<file path="config.mk">
export PLATFORM = asap7
export DESIGN_NAME = match_controller
export DESIGN_NICKNAME = d
export VERILOG_FILES = /design/src/rtl/pong_pkg.sv /design/src/rtl/hold_timer.sv /design/src/rtl/match_controller.sv
export SDC_FILE = /design/constraint.sdc
export NUM_CORES = 1
export LEC_CHECK = 0
export ABC_CLOCK_PERIOD_IN_PS = 257
export BUFFER_PORTS_ARGS = -buffer_cell BUFx2_ASAP7_75t_R
export CAP_MARGIN = 15
export CORE_MARGIN = 1
export CORE_UTILIZATION = 53
export CORNER = BC
export CTS_BUF_LIST = BUFx4_ASAP7_75t_R BUFx8_ASAP7_75t_R
export CTS_CLUSTER_SIZE = 28
export DETAILED_ROUTE_END_ITERATION = 6
export PLACE_DENSITY = 0.85
export SYNTH_ARGS = -nofsm -noshare
export SYNTH_HDL_FRONTEND = slang
export SYNTH_SLANG_ARGS = --single-unit
</file>
<file path="constraint.sdc">
# times in ps, capacitances in fF
create_clock -name BALL_CLOCK -period 257 [get_ports BALL_CLOCK]
set_input_delay 12.85 -clock BALL_CLOCK [delete_from_list [all_inputs] [get_ports BALL_CLOCK]]
set_output_delay 12.85 -clock BALL_CLOCK [all_outputs]
set_load 5 [all_outputs]
</file>
<file path="src/rtl/pong_pkg.sv">
`default_nettype none
// ============================================================================
//  Module      : pong_pkg
//  Description : Shared types and defaults for the Pong match sequencer:
//                match state encoding, default scoring/hold constants and
//                the hold-timer width.
//  Revision    : 1.0 - initial release
// ============================================================================
package pong_pkg;

    localparam int WIN_SCORE_DEF = 5;
    localparam int GOAL_HOLD_DEF = 26;
    localparam int WIN_HOLD_DEF  = 32;
    localparam int HOLD_W        = 8;

    typedef enum logic [2:0] {
        ST_IDLE      = 3'd0,
        ST_PLAY      = 3'd1,
        ST_GOAL_HOLD = 3'd2,
        ST_WIN_HOLD  = 3'd3,
        ST_GAME_OVER = 3'd4
    } match_state_t;

endpackage : pong_pkg
`default_nettype wire

</file>
<file path="src/rtl/hold_timer.sv">
`default_nettype none
// ============================================================================
//  Module      : hold_timer
//  Description : Loadable down-counter that times the post-goal and post-win
//                freezes. Counts down to zero and parks there; done is high
//                whenever the count is zero.
//  Revision    : 1.0 - initial release
// ============================================================================
module hold_timer
    import pong_pkg::*;
(
    input  logic              BALL_CLOCK,
    input  logic              RESET,
    input  logic              load,
    input  logic [HOLD_W-1:0] value,
    output logic              done
);

    logic [HOLD_W-1:0] r_count;

    // Load takes priority; otherwise count down and stop at zero.
    always_ff @(posedge BALL_CLOCK) begin
        if (RESET) begin
            r_count <= '0;
        end else if (load) begin
            r_count <= value;
        end else if (r_count != '0) begin
            r_count <= r_count - 1'b1;
        end
    end

    assign done = (r_count == '0);

endmodule : hold_timer
`default_nettype wire

</file>
<file path="src/rtl/match_controller.sv">
`default_nettype none
// ============================================================================
//  Module      : match_controller
//  Description : Pong match sequencer. Counts goals, keeps both scores,
//                emits one-cycle goal/win pulses to the animation block,
//                freezes the ball during animations and picks the serve
//                direction for the next rally. All outputs are registered.
//  Revision    : 1.0 - initial release
// ============================================================================
module match_controller
    import pong_pkg::*;
#(
    parameter int WIN_SCORE = WIN_SCORE_DEF,
    parameter int SCORE_W   = 4,
    parameter int GOAL_HOLD = GOAL_HOLD_DEF,
    parameter int WIN_HOLD  = WIN_HOLD_DEF
) (
    input  logic               BALL_CLOCK,
    input  logic               RESET,
    input  logic               start_btn,
    input  logic               miss_left,
    input  logic               miss_right,
    output logic               goal_player_1,
    output logic               goal_player_2,
    output logic               win_player_1,
    output logic               win_player_2,
    output logic [SCORE_W-1:0] score_1,
    output logic [SCORE_W-1:0] score_2,
    output logic               ball_enable,
    output logic               serve_left,
    output logic               game_over
);

    localparam logic [SCORE_W-1:0] c_win_score = SCORE_W'(WIN_SCORE);
    localparam logic [HOLD_W-1:0]  c_goal_load = HOLD_W'(GOAL_HOLD - 1);
    localparam logic [HOLD_W-1:0]  c_win_load  = HOLD_W'(WIN_HOLD - 1);

    match_state_t       r_state, w_state_n;
    logic [SCORE_W-1:0] r_score_1, w_score_1_n;
    logic [SCORE_W-1:0] r_score_2, w_score_2_n;
    logic               r_goal_1, w_goal_1_n;
    logic               r_goal_2, w_goal_2_n;
    logic               r_win_1, w_win_1_n;
    logic               r_win_2, w_win_2_n;
    logic               r_ball_en, w_ball_en_n;
    logic               r_serve_left, w_serve_left_n;
    logic               r_game_over, w_game_over_n;

    logic               w_load;
    logic [HOLD_W-1:0]  w_load_val;
    logic               w_hold_done;
    logic               w_one_miss;
    logic [SCORE_W-1:0] w_new_score;

    // One timer serves both freezes; only one can be running at a time.
    hold_timer u_hold_timer (
        .BALL_CLOCK (BALL_CLOCK),
        .RESET      (RESET),
        .load       (w_load),
        .value      (w_load_val),
        .done       (w_hold_done)
    );

    // A simultaneous double miss is ambiguous and is discarded.
    assign w_one_miss  = miss_left ^ miss_right;
    // miss_right means player 1 scores; miss_left means player 2 scores.
    assign w_new_score = (miss_right ? r_score_1 : r_score_2) + 1'b1;

    // Next-state and next-output decode; pulses default low every cycle.
    always_comb begin
        w_state_n      = r_state;
        w_score_1_n    = r_score_1;
        w_score_2_n    = r_score_2;
        w_goal_1_n     = 1'b0;
        w_goal_2_n     = 1'b0;
        w_win_1_n      = 1'b0;
        w_win_2_n      = 1'b0;
        w_ball_en_n    = r_ball_en;
        w_serve_left_n = r_serve_left;
        w_game_over_n  = r_game_over;
        w_load         = 1'b0;
        w_load_val     = '0;

        case (r_state)
            ST_IDLE: begin
                if (start_btn) begin
                    w_state_n   = ST_PLAY;
                    w_score_1_n = '0;
                    w_score_2_n = '0;
                    w_ball_en_n = 1'b1;
                end
            end

            ST_PLAY: begin
                if (w_one_miss) begin
                    w_ball_en_n    = 1'b0;
                    w_serve_left_n = miss_left;
                    w_load         = 1'b1;
                    if (miss_right) begin
                        w_score_1_n = w_new_score;
                    end else begin
                        w_score_2_n = w_new_score;
                    end
                    if (w_new_score == c_win_score) begin
                        w_state_n  = ST_WIN_HOLD;
                        w_load_val = c_win_load;
                        w_win_1_n  = miss_right;
                        w_win_2_n  = miss_left;
                    end else begin
                        w_state_n  = ST_GOAL_HOLD;
                        w_load_val = c_goal_load;
                        w_goal_1_n = miss_right;
                        w_goal_2_n = miss_left;
                    end
                end
            end

            ST_GOAL_HOLD: begin
                if (w_hold_done) begin
                    w_state_n   = ST_PLAY;
                    w_ball_en_n = 1'b1;
                end
            end

            ST_WIN_HOLD: begin
                if (w_hold_done) begin
                    w_state_n     = ST_GAME_OVER;
                    w_game_over_n = 1'b1;
                end
            end

            ST_GAME_OVER: begin
                if (start_btn) begin
                    w_state_n     = ST_PLAY;
                    w_score_1_n   = '0;
                    w_score_2_n   = '0;
                    w_ball_en_n   = 1'b1;
                    w_game_over_n = 1'b0;
                end
            end

            default: begin
                w_state_n = ST_IDLE;
            end
        endcase
    end

    // State and output registers; reset outranks every input.
    always_ff @(posedge BALL_CLOCK) begin
        if (RESET) begin
            r_state      <= ST_IDLE;
            r_score_1    <= '0;
            r_score_2    <= '0;
            r_goal_1     <= 1'b0;
            r_goal_2     <= 1'b0;
            r_win_1      <= 1'b0;
            r_win_2      <= 1'b0;
            r_ball_en    <= 1'b0;
            r_serve_left <= 1'b0;
            r_game_over  <= 1'b0;
        end else begin
            r_state      <= w_state_n;
            r_score_1    <= w_score_1_n;
            r_score_2    <= w_score_2_n;
            r_goal_1     <= w_goal_1_n;
            r_goal_2     <= w_goal_2_n;
            r_win_1      <= w_win_1_n;
            r_win_2      <= w_win_2_n;
            r_ball_en    <= w_ball_en_n;
            r_serve_left <= w_serve_left_n;
            r_game_over  <= w_game_over_n;
        end
    end

    assign goal_player_1 = r_goal_1;
    assign goal_player_2 = r_goal_2;
    assign win_player_1  = r_win_1;
    assign win_player_2  = r_win_2;
    assign score_1       = r_score_1;
    assign score_2       = r_score_2;
    assign ball_enable   = r_ball_en;
    assign serve_left    = r_serve_left;
    assign game_over     = r_game_over;

endmodule : match_controller
`default_nettype wire

</file>
# [Word-level counts from Yosys, hierarchy flattened]
# Index checks and enable logic that the tools add are counted.
[totals] register_bits=26 inputBits=5 word_cells=72
[op_classes] addsub=2 n_eq_ne=12 n_mux=27 bitwise_logic=4 n_reduce_logical=16
[op_table] cell="$mux 4" n=6
[op_table] cell="$mux 8" n=2
[op_table] cell="$pmux 4 s2" n=2
[op_table] cell="$reduce_and 4->1" n=4
[op_table] cell="$mux 3" n=5
[op_table] cell="$pmux 3 s4" n=1
[op_table] cell="$mux 5" n=2
[op_table] cell="$logic_not 8->1" n=1
[op_table] cell="$ne 2x2->1 const B" n=4
[op_table] cell="$reduce_bool 8->1" n=1
[op_table] cell="$reduce_or 4->1" n=2
[op_table] cell="$sub 8x1->8 const B" n=1
[op_table] cell="$mux 1" n=7
[op_table] cell="$eq 3x2->1 const B" n=2
[op_table] cell="$ne 2x1->1 const B" n=3
[op_table] cell="$reduce_bool 2->1" n=3
[op_table] cell="$add 4x1->4 const B" n=1
[op_table] cell="$eq 4x3->1 const B" n=1
[op_table] cell="$eq 3x1->1 const B" n=1
[op_table] cell="$eq 3x3->1 const B" n=1
[op_table] cell="$logic_not 3->1" n=1
[op_table] cell="$not 1->1" n=3
[op_table] cell="$pmux 1 s3" n=1
[op_table] cell="$reduce_and 3->1" n=1
[op_table] cell="other kinds (5)" n=5

# [Depth between registers and ports, before layout]
# Gate-level depths: netlist of the first run.
[logic_depth] ltp_word=7 mapped_depth=7 depth_no_buf=5

# [Cells and area by module]
# Synthesis of the first run repeated with hierarchy kept, for this count alone.
[unflattened] cells_unflattened=173 hier_area_um2=22.001
[modules_own_cells] mod="match_controller" instances=1 cells_per_inst=122 area_each_um2=15.061
[modules_own_cells] mod="hold_timer" instances=1 cells_per_inst=51 area_each_um2=6.940

# [Worst setup path after synthesis of the first run]
# OpenSTA, ideal clock, no wires.
[synth_timing] path_kind="flip-flop to flip-flop" start="reg r_state[1]" end="reg r_score_2[0] (netlist: score_2[0])" arrival_ps=168.3 setup_slack_ps=73.7 path_stages_with_launch=8 path_buffers=2 path_cell_list="DFFHQNx1 -> BUFx4f -> AND2x2 -> AO32x1 -> BUFx6f -> AOI21x1 -> AND4x1 -> OA21x2"
[synth_via] elab_chain_len=4 elab_cells_between_ends=10 cone_classes="eq/ne (5); mux (1); reduce/logical (4)"
[synth_lines] element="from (decl)" line="match_controller.sv:38" text="match_state_t r_state, w_state_n;"
[synth_lines] element="from (signal assigned)" line="match_controller.sv:162" text="r_state <= w_state_n;"
[synth_lines] element="$eq 3x3->1 / $logic_not 3->1 (equally long branches)" line="match_controller.sv:84" text="case (r_state)"
[synth_lines] element="$reduce_or 2->1 (no source line)"
[synth_lines] element="$ne 2x1->1 (no source line) / $reduce_bool 2->1 (equally long branches)"
[synth_lines] element="$reduce_and 4->1 (no source line)"
[synth_lines] element="to (signal assigned)" line="match_controller.sv:164" text="r_score_2 <= w_score_2_n;"
[synth_lines] element="to (decl)" line="match_controller.sv:40" text="logic [SCORE_W-1:0] r_score_2, w_score_2_n;"
# Parallel ways exist; a longest one is shown, timed or not.
# A chain may end at the register's enable or synchronous reset.

# [Worst setup path in the final report of the first run]
[layout_timing] start="reg r_state[0]" end="reg r_score_2[0] (netlist: score_2[0])"
# Same word-level chain as after synthesis.

==> results of run 1 <==
-- cell families (layout without fill, tap and decap cells) --
| family | after synthesis | after routing | share of synthesized area, % |
|---|---|---|---|
| DFF | 26 | 26 | 38.5 |
| xor gates and xnor gates | 3 | 3 | 2.51 |
| buffers and inverters | 32 | 53 | 9.17 |
| AOI/OAI and AO/OA | 40 | 40 | 22.0 |
| and+or+nand+nor | 59 | 59 | 27.9 |
-- worst reg2reg max path: cells and delay by family, from the launching register on --
| family | cells | stage delay, ps |
|---|---|---|
| and+or+nand+nor | 2 | 53 |
| DFF | 1 | 61 |
| AOI/OAI and AO/OA | 3 | 82 |
-- cell type report --
type,count,area [um2],area share [%]
multi-input combinational,102,10.3,46.1
tap,44,1.28,5.73
timing repair buffer,24,1.75,7.81
inverter,25,1.09,4.88
sequential,26,7.58,33.8
clock inverter,1,0.0729,0.325
clock buffer,3,0.306,1.37
-- registers in the layout (all words and copies together), names as in the netlist --
| name | flops |
|---|---|
| score_1 | 4 |
| goal_player_1 | 1 |
| goal_player_2 | 1 |
| u_hold_timer.r_count | 8 |
| ball_enable | 1 |
| win_player_2 | 1 |
| game_over | 1 |
| r_state | 3 |
| win_player_1 | 1 |
| serve_left | 1 |
| score_2 | 4 |
-- path summary, 6_finish.rpt --
path / start / end / slack (ps) / cells after the start
max: r_state[0] / score_2[0] / 54 / 5
min: RESET / serve_left / 3 / 3
max reg2reg: r_state[0] / score_2[0] / 54 / 5
min reg2reg: ball_enable / ball_enable / 36 / 1
-- layout by cell type, fill, tap and decap left out, types with 2 or more instances in the layout --
| cell type | netlist | routed |
|---|---|---|
| DFFHQNx1 | 26 | 26 |
| INVx1 | 25 | 25 |
| BUFx2 | 3 | 24 |
| NAND2x1 | 15 | 15 |
| AO21x1 | 12 | 12 |
| AOI21x1 | 9 | 9 |
| AND2x2 | 8 | 8 |
| OR3x1 | 8 | 8 |
| OAI21x1 | 8 | 8 |
| AND3x1 | 7 | 7 |
| OA21x2 | 5 | 5 |
| AND4x1 | 5 | 5 |
| NOR2x1 | 5 | 5 |
| OR4x1 | 3 | 3 |
| OR3x2 | 3 | 3 |
| OA211x2 | 3 | 3 |
| BUFx4 | 0 | 3 |
| OR2x2 | 2 | 2 |
-- power by group through the flow --
stage	Sequential [uW]	Combinational, uW	Clock [uW]
final	236	285	78.8
after global routing	238	294	84.5
after CTS	236	283	79.9
after detailed placement	242	280	0
after floorplan	231	267	0
after global placement	241	274	0
-- per-stage QoR --
step | instance area [um2] | instances | power (uW) | util (%) | hold WS [ps]
final | 22.4 | 225 | 599 | 62.4 | 2.74
after global routing | 22.4 | 225 | 617 | 62.4 | 2.97
after CTS | 22.4 | 225 | 598 | 62.4 | 2.30
after detailed placement | 21.7 | 216 | 522 | 60.3 | 31.4
after global placement | 21.7 | 216 | 515 | 60.3 | 30.8
after floorplan | 19.7 | 160 | 499 | - | 12.4
-- repair_timing --
item / CTS / global route
endpoints found under the hold margin: 11 / 0
hold buffers: 5 / 0
setup buffers: 0 / 0
-- per-layer routing --
layer	routed length (um)	vias up	share of wire, %
M7	0	-	0
M2	106	770	32
M3	174	105	53
M1	-	573	-
M6	0	0	0
M5	9	0	2.8
M4	36	14	11
==> results.yml, run 1 <==
placement:
  globalplace.congestion: 0.490
  io_buffers: 19
  place_ws_ps: 54.0
  hpwl_um: 252
worst_setup_path:
  critPathCaptureType: "register"
  cp-start-kind: "register"
  critPathBufInv: 0
  cp_top_family: "compound AO/OA/AOI/OAI gates"
  crit_arrival_ps: 237
  crit_type: "register to register"
  critPathMaxStageDelay_ps: 61
  crit_chain: "AND2x2 > AO32x1 > AOI21x1 > AND4x1 > OA21x2"
  crit_slowest_cell: "DFFHQNx1"
  required_ps: 291
  critPathMaxFanout: 9
power:
  p_int_uw: 358
  power.share.clock_pct: 13.1
  comb_power_share_pct: 47.5
  switching_share_pct: 40.2
  switching_power_uw: 241
  ir_drop_v: 0.00634
  p_per_area_nw_per_um2: 26700
  seqPwrFrac_pct: 39.4
  power.leakage_uw: 0.0134
synthesis:
  synth_top_cell_by_area: "DFFHQNx1"
  yosysMostFrequentCell: "DFFHQNx1"
  synth-seq-cells: 26
  synth_top_area_share_pct: 38.5
  seq_area_frac_synth_pct: 38.5
  yosysWarnings: 1
  yosysUniqueCellTypes: 29
  avgSynthCellArea_um2: 0.123
  synth_common_cells: "DFFHQNx1 (26), INVx1 (25), NAND2x1 (15)"
  ys_top_cells_by_area: "DFFHQNx1 (38%), NAND2x1 (6.7%), INVx1 (5.5%)"
  synth_nets: 165
  synth_flop_cell: "DFFHQNx1"
  synthCells: 160
  synth_async_sr_flop_share_pct: 0
  syn_area_um2: 19.7
global_route:
  grt_first_pass_wirelength_um: 556
  grt_start_max_net_pins: 16
  top_usage_layer: "M3"
  m3_usage_pct: 14.6
  overflow: 0
  grtUsageTotal_pct: 6.45
  grt_pass1_vias: 1376
  m2_usage_pct: 12.3
  grtUsagem4_pct: 2.12
clocking:
  cts_resized: 0
  htreeDepth: 1
  cts_root_buffer: "BUFx4"
  cts_made_buffers: 3
  numClockSinks: 26
  clk_latency_ps: 41
  clk_pin_slew_worst_paths_ps: 21
  clock_path_buffers: 2
  tritoncts: "done"
sta:
  skew_ps: 2.16
  rsz0062_at_grt: "false"
  final_hold_viol_count: 0
  finalWorstSetupSlack_ps: 54.3
  max_freq_mhz: 4930
  finalSetupViolCount: 0
  slew_headroom_pct: 75.9
  drv_slew: 0
  timing.final.crit_period_ps: 203
  fin_tns_setup_ps: 0
  worst_pin_slew_ps: 77.2
  min_period_over_period_pct: 78.9
finish:
  syn_to_final_growth_pct: 13.7
  layout.nets: 187
  fill_cells: 188
  drive_gt1_share_pct: 28.2
  diodes: 0
die:
  rows: 22
  die_h_um: 8.10
  ios: 20
  die_w_um: 8.10
  coreArea_um2: 35.9
  start_util_pct: 54.9
  die-area_um2: 65.6
drt:
  wirelength_um: 327
  vias_per_cell: 6.50
  drt.antenna.violating_nets: 0
  num_vias: 1462
  drc_errors: 0
  wl_per_cell_um: 1.45
  first_iter_violations: 32
  firstDrtPassIters: 3
job:
  max-cap-violations: 0
min_path:
  hp-class: "input pin to register"
outcome:
  run_status: "complete, no violations"
Power figures use the tool's default switching activity.
==> run 2, diff against run 1 <==
--- a/config.mk
+++ b/config.mk
@@ -5,7 +5,8 @@
 export SDC_FILE = /design/constraint.sdc
 export NUM_CORES = 1
 export LEC_CHECK = 0
-export ABC_CLOCK_PERIOD_IN_PS = 257
+export ABC_AREA = 1
+export ABC_CLOCK_PERIOD_IN_PS = 200
 export BUFFER_PORTS_ARGS = -buffer_cell BUFx2_ASAP7_75t_R
 export CAP_MARGIN = 15
 export CORE_MARGIN = 1
@@ -14,7 +15,7 @@
 export CTS_BUF_LIST = BUFx4_ASAP7_75t_R BUFx8_ASAP7_75t_R
 export CTS_CLUSTER_SIZE = 28
 export DETAILED_ROUTE_END_ITERATION = 6
-export PLACE_DENSITY = 0.85
+export PLACE_DENSITY = 0.84
 export SYNTH_ARGS = -nofsm -noshare
 export SYNTH_HDL_FRONTEND = slang
 export SYNTH_SLANG_ARGS = --single-unit
==> constraint.sdc (replaced) <==
# times in ps, capacitances in fF
create_clock -name BALL_CLOCK -period 200 [get_ports BALL_CLOCK]
set_input_delay 10 -clock BALL_CLOCK [delete_from_list [all_inputs] [get_ports BALL_CLOCK]]
set_output_delay 10 -clock BALL_CLOCK [all_outputs]
set_load 5 [all_outputs]
==> run 2 against run 1 <==
Effect of this change: register-to-register slack got worse by 42 ps; fmax increased by 8.1%; synthesized cell count increased by 15%; sequential share of layout area fell by 5.6 points; die area is 13% higher; cell count up 16%; worst setup slack got worse by 42 ps; count of clock-buffer cells in the layout grew 1; non-clock buffer count is 6 higher; combinational power up 120%; wire length rose by 5.2%; largest cell class unchanged; via count grew 2.5%.
==> results.yml, run 2 <==
finish:
  most-common-layout-cells: "INVx1 (27), DFFHQNx1 (26), NAND2x1 (24)"
  fin_util_pct: 62.9
  layout.nets: 218
  diodes: 0
  largest_reg_flops: 8
  mostFrequentLayoutCell: "INVx1"
  syn_to_final_growth_pct: 15.4
  drive_gt1_share_pct: 31.6
  largest-register: "u_hold_timer.r_count"
  instances_no_fill: 260
  fill_cells: 231
placement:
  globalplace.congestion: 0.502
  dpl.cell_count: 252
  hpwl_um: 281
  io_buffers: 19
die:
  die_h_um: 8.63
  ios: 20
  start_util_pct: 54.5
  die-area_um2: 74.4
  die_w_um: 8.63
  coreArea_um2: 42.7
  rows: 24
synthesis:
  synth_top_area_share_pct: 32.6
  synth_nets: 189
  avgSynthCellArea_um2: 0.126
  ys_top_cells_by_area: "DFFHQNx1 (33%), NAND2x1 (9.0%), AOI21x1 (7.5%)"
  seq_area_frac_synth_pct: 32.6
  syn_area_um2: 23.3
  synth_common_cells: "INVx1 (27), DFFHQNx1 (26), NAND2x1 (24)"
  synth_async_sr_flop_share_pct: 0
  yosysUniqueCellTypes: 30
  yosysMostFrequentCell: "INVx1"
  synthCells: 184
  synth-seq-cells: 26
  synth_top_cell_by_area: "DFFHQNx1"
  yosysWarnings: 1
  synth_flop_cell: "DFFHQNx1"
job:
  max-cap-violations: 0
worst_setup_path:
  crit_arrival_ps: 221
  critPathMaxFanout: 7
  crit_type: "register to register"
  required_ps: 234
  cp-start-kind: "register"
  critPathCaptureType: "register"
clocking:
  clk_latency_ps: 42
  cts_resized: 0
  cts_made_buffers: 3
  clk_pin_slew_worst_paths_ps: 20
  tritoncts: "done"
  htreeDepth: 1
  cts_root_buffer: "BUFx4"
  cts_hold_buf: 4
  clock_path_buffers: 2
  cts_setup_buffers: 0
  numClockSinks: 26
sta:
  max_freq_mhz: 5330
  finalSetupViolCount: 0
  whs_ps: 4.90
  final_hold_viol_count: 0
  drv_slew: 0
  slew_headroom_pct: 83.4
  skew_ps: 3.42
  worst_pin_slew_ps: 53.3
  rsz0062_at_grt: "false"
  timing.final.crit_period_ps: 187
  min_period_over_period_pct: 93.7
  fin_tns_setup_ps: 0
global_route:
  grt_start_max_net_pins: 15
  overflow: 0
  grtUsageTotal_pct: 6.06
  grt_pass1_vias: 1380
  grt_first_pass_wirelength_um: 595
power:
  power.leakage_uw: 0.0159
  p_per_area_nw_per_um2: 40400
  ir_drop_v: 0.00738
  finalPower_uw: 1090
drt:
  wirelength_um: 344
  drt.antenna.violating_nets: 0
  firstDrtPassIters: 2
  vias_per_cell: 5.76
  wl_per_cell_um: 1.32
  drc_errors: 0
  num_vias: 1498
  first_iter_violations: 16
outcome:
  run_status: "complete, no violations"
min_path:
  hp-class: "input pin to register"
==> run 2: cell types whose count changed in the layout (fill, tap and decap cells not counted), sizes merged, moves of 4 or more <==
cell   previous run  this run
NOR2              5        22
NAND2            15        27
OR3              11         0
BUF              27        34
AOI21             9        15
INV              26        32
AND3              7         2
NOR3              1         6
OAI21             8        13
AO21             12         8
==> run 2: cells by family after synthesis <==
logic type,Yosys count,synth area share (%)
simple gates,72,33.5
compound gates,42,20.5
buf+inv,38,9.27
flops,26,32.6
xor+xnor,6,4.14
==> run 2: cell type report <==
type	count	area (um2)	share of cell area [%]
Multi-Input combinational cell	120	13.5	50.4
Sequential cell	26	7.58	28.2
Timing Repair Buffer	30	2.35	8.74
Inverter	32	1.52	5.65
Tap cell	48	1.40	5.21
Clock buffer	4	0.481	1.79
==> run 2: path summary, 6_finish.rpt <==
path	cells after the start	to	startpoint	slack (ps)
setup / recovery	7	score_2[1]	r_state[0]	13
hold / removal	5	game_over	start_btn	5
setup reg to reg	7	score_2[1]	r_state[0]	13
hold reg to reg	1	ball_enable	ball_enable	37
==> run 2: worst max-delay path: stages, from the launching register on <==
cell	delay, ps
DFFHQNx1	60
INVx5	10
NAND3x2	19
OAI21x1	27
NOR2x2	24
INVx2	9
AO21x2	21
NOR2x2	6
==> run 2: through the flow <==
step / worst slack [ps] / instance area [um2]
global placement: 14.4 / 26.1
CTS: 13.3 / 26.9
finish: 12.5 / 26.9
detailed placement: 11.0 / 26.1
floorplan: 15.0 / 23.3
global route: 7.10 / 26.9
==> run 2: layer usage <==
layer / up-vias / routed length, um / global-route usage, %
M7: - / 0 / 0
M6: 0 / 0 / 0
M4: 16 / 22 / 1.74
M5: 0 / 10 / 1.60
M3: 60 / 165 / 12.2
M2: 789 / 145 / 13.7
M1: 633 / - / -
==> run 2: report_power, final <==
group / leakage, uW / switching, uW / internal [uW]
registers: 0.00422 / 45.5 / 293
clock network: 0.000381 / 60.4 / 58.8
logic: 0.0113 / 387 / 241
total: 0.0159 / 493 / 592
==> run 3, diff against run 2 <==
--- a/config.mk
+++ b/config.mk
@@ -16,6 +16,7 @@
 export CTS_CLUSTER_SIZE = 28
 export DETAILED_ROUTE_END_ITERATION = 6
 export PLACE_DENSITY = 0.84
+export SETUP_SLACK_MARGIN = 40.0
 export SYNTH_ARGS = -nofsm -noshare
 export SYNTH_HDL_FRONTEND = slang
 export SYNTH_SLANG_ARGS = --single-unit
==> run 3 against run 2 <==
Effect of this change: sequential share of layout area decreased by 1.8 points; core utilization increased by 4.5 points; sequential power about the same; first-iteration DRC count increased by 38%; combinational power increased by 18%; final area increased by 7.1%; critical path type unchanged.
==> results.yml, run 3 (synthesis gave the netlist of run 2 again) <==
global_route:
  m2_usage_pct: 14.6
  m3_usage_pct: 13.2
  grt_start_max_net_pins: 16
  grtUsageTotal_pct: 6.49
  top_usage_layer: "M2"
  grtUsagem4_pct: 1.25
  grt_first_pass_wirelength_um: 637
  overflow: 0
  grt_pass1_vias: 1481
min_path:
  hold_depth: 3
  hold_path_end: "win_player_1"
  hp-class: "input pin to register"
  hp-start: "miss_right"
die:
  coreArea_um2: 42.7
  start_util_pct: 54.5
  die_w_um: 8.63
  rows: 24
  die_h_um: 8.63
  die-area_um2: 74.4
  ios: 20
sta:
  slew_headroom_pct: 82.9
  timing.final.crit_period_ps: 172
  min_period_over_period_pct: 85.9
  finalSetupViolCount: 0
  final_hold_viol_count: 0
  max_freq_mhz: 5820
  fin_tns_setup_ps: 0
  drv_slew: 0
  rsz0062_at_grt: "true"
  skew_ps: 3.19
  finalWorstSetupSlack_ps: 28.2
  worst_pin_slew_ps: 54.8
placement:
  io_buffers: 19
  placedInstanceArea_um2: 25.9
  globalplace.congestion: 0.497
  place_ws_ps: 11.0
  hpwl_um: 285
power:
  switching_share_pct: 44.4
  finalPower_uw: 1190
  comb_power_share_pct: 62.4
  power.leakage_uw: 0.0179
  power.share.clock_pct: 9.0
  ir_drop_v: 0.00764
  seqPwrFrac_pct: 28.6
  p_int_uw: 661
  switching_power_uw: 529
  p_per_area_nw_per_um2: 41400
finish:
  syn_to_final_growth_pct: 23.6
  largest-register: "u_hold_timer.r_count"
  diodes: 0
  fin_area_um2: 28.8
  fill_cells: 198
  drive_gt1_share_pct: 41.7
  largest_reg_flops: 8
  layout.nets: 234
  fin_util_pct: 67.4
  most-common-layout-cells: "DFFHQNx1 (24), BUFx2 (24), NAND2x1 (23)"
worst_setup_path:
  critPathMaxFanout: 8
  crit_type: "register to register"
  required_ps: 234
  r2r_setup_slack_ps: 28
  ff2ff_path_depth: 8
  critPathCaptureType: "register"
  crit_arrival_ps: 205
  r2r_end: "serve_left"
  r2r_start: "r_state[0]"
  cp-start-kind: "register"
drt:
  drc_errors: 0
  wirelength_um: 382
  firstDrtPassIters: 2
  num_vias: 1614
  first_iter_violations: 22
  wl_per_cell_um: 1.38
  vias_per_cell: 5.85
  drt.antenna.violating_nets: 0
clocking:
  clock_path_buffers: 2
  cts_made_buffers: 3
  tritoncts: "done"
  htreeDepth: 1
  clk_latency_ps: 41
  numClockSinks: 26
  clk_pin_slew_worst_paths_ps: 22
  cts_root_buffer: "BUFx4"
outcome:
  run_status: "complete, no violations"
job:
  max-cap-violations: 0
[run 3: cell types whose count changed in the layout (fill, tap and decap cells not counted), sizes merged]
cell,delta
BUF,+16
[run 3: per-layer routing]
metal	routed length, um	vias up
M7	0	-
M6	0	0
M5	12	0
M4	27	13
M3	188	66
M2	152	869
M1	-	666
[run 3: area by class of cell]
cell class                      count  area, um2  share of cell area (%)
Timing Repair Buffer               46       3.91                    13.6
Inverter                           32       1.62                    5.63
Tap cell                           48       1.40                    4.87
Sequential cell                    26       7.61                    26.5
Multi-Input combinational cell    120       13.8                    48.0
Clock buffer                        4      0.408                    1.42
[run 3: worst max-delay path: stages, from the launching register on]
cell and delay [ps]:
DFFHQNx2 55, INVx5 8, NAND3x2 18, BUFx3 18
NOR2x2 12, BUFx6f 18, NOR2x1 8, AO21x1 12
AND2x2 14
[run 3: metrics by stage]
stage,hold WS (ps),cells
global placement,30.5,250
detailed placement,30.5,250
global route,0.870,276
CTS,1.03,270
floorplan,10.0,184
finish,0.918,276
[run 3: worst max-delay path by stage]
stage | startpoint | cells after the start | slack [ps] | end
6_report | r_state[0] | 8 | 28 | serve_left
3_3_place_gp | r_state[0] | 6 | 14 | score_1[0]
2_1_floorplan | r_state[0] | 6 | 20 | score_1[0]
4_1_cts | r_state[0] | 6 | 27 | score_1[0]
5_1_grt | r_state[0] | 6 | 23 | score_1[2]
3_5_place_dp | r_state[0] | 6 | 11 | score_1[0]
[run 3: repair_timing]
| item | 4_1_cts | 5_1_grt |
|---|---|---|
| gates resized for setup | 3 | 10 |
| setup endpoints to repair | 23 | 20 |
| endpoints found under the hold margin | 10 | 0 |
| pin swaps | 8 | 6 |
| hold buffers | 5 | 0 |
| setup buffers | 11 | 6 |
[run 3: power by group through the flow]
stage          Clock (uW)  Sequential, uW  Combinational (uW)
2_1_floorplan           0             347                 555
4_1_cts               108             342                 691
6_report              107             341                 742
3_3_place_gp            0             350                 619
5_1_grt               112             344                 770
3_5_place_dp            0             352                 623
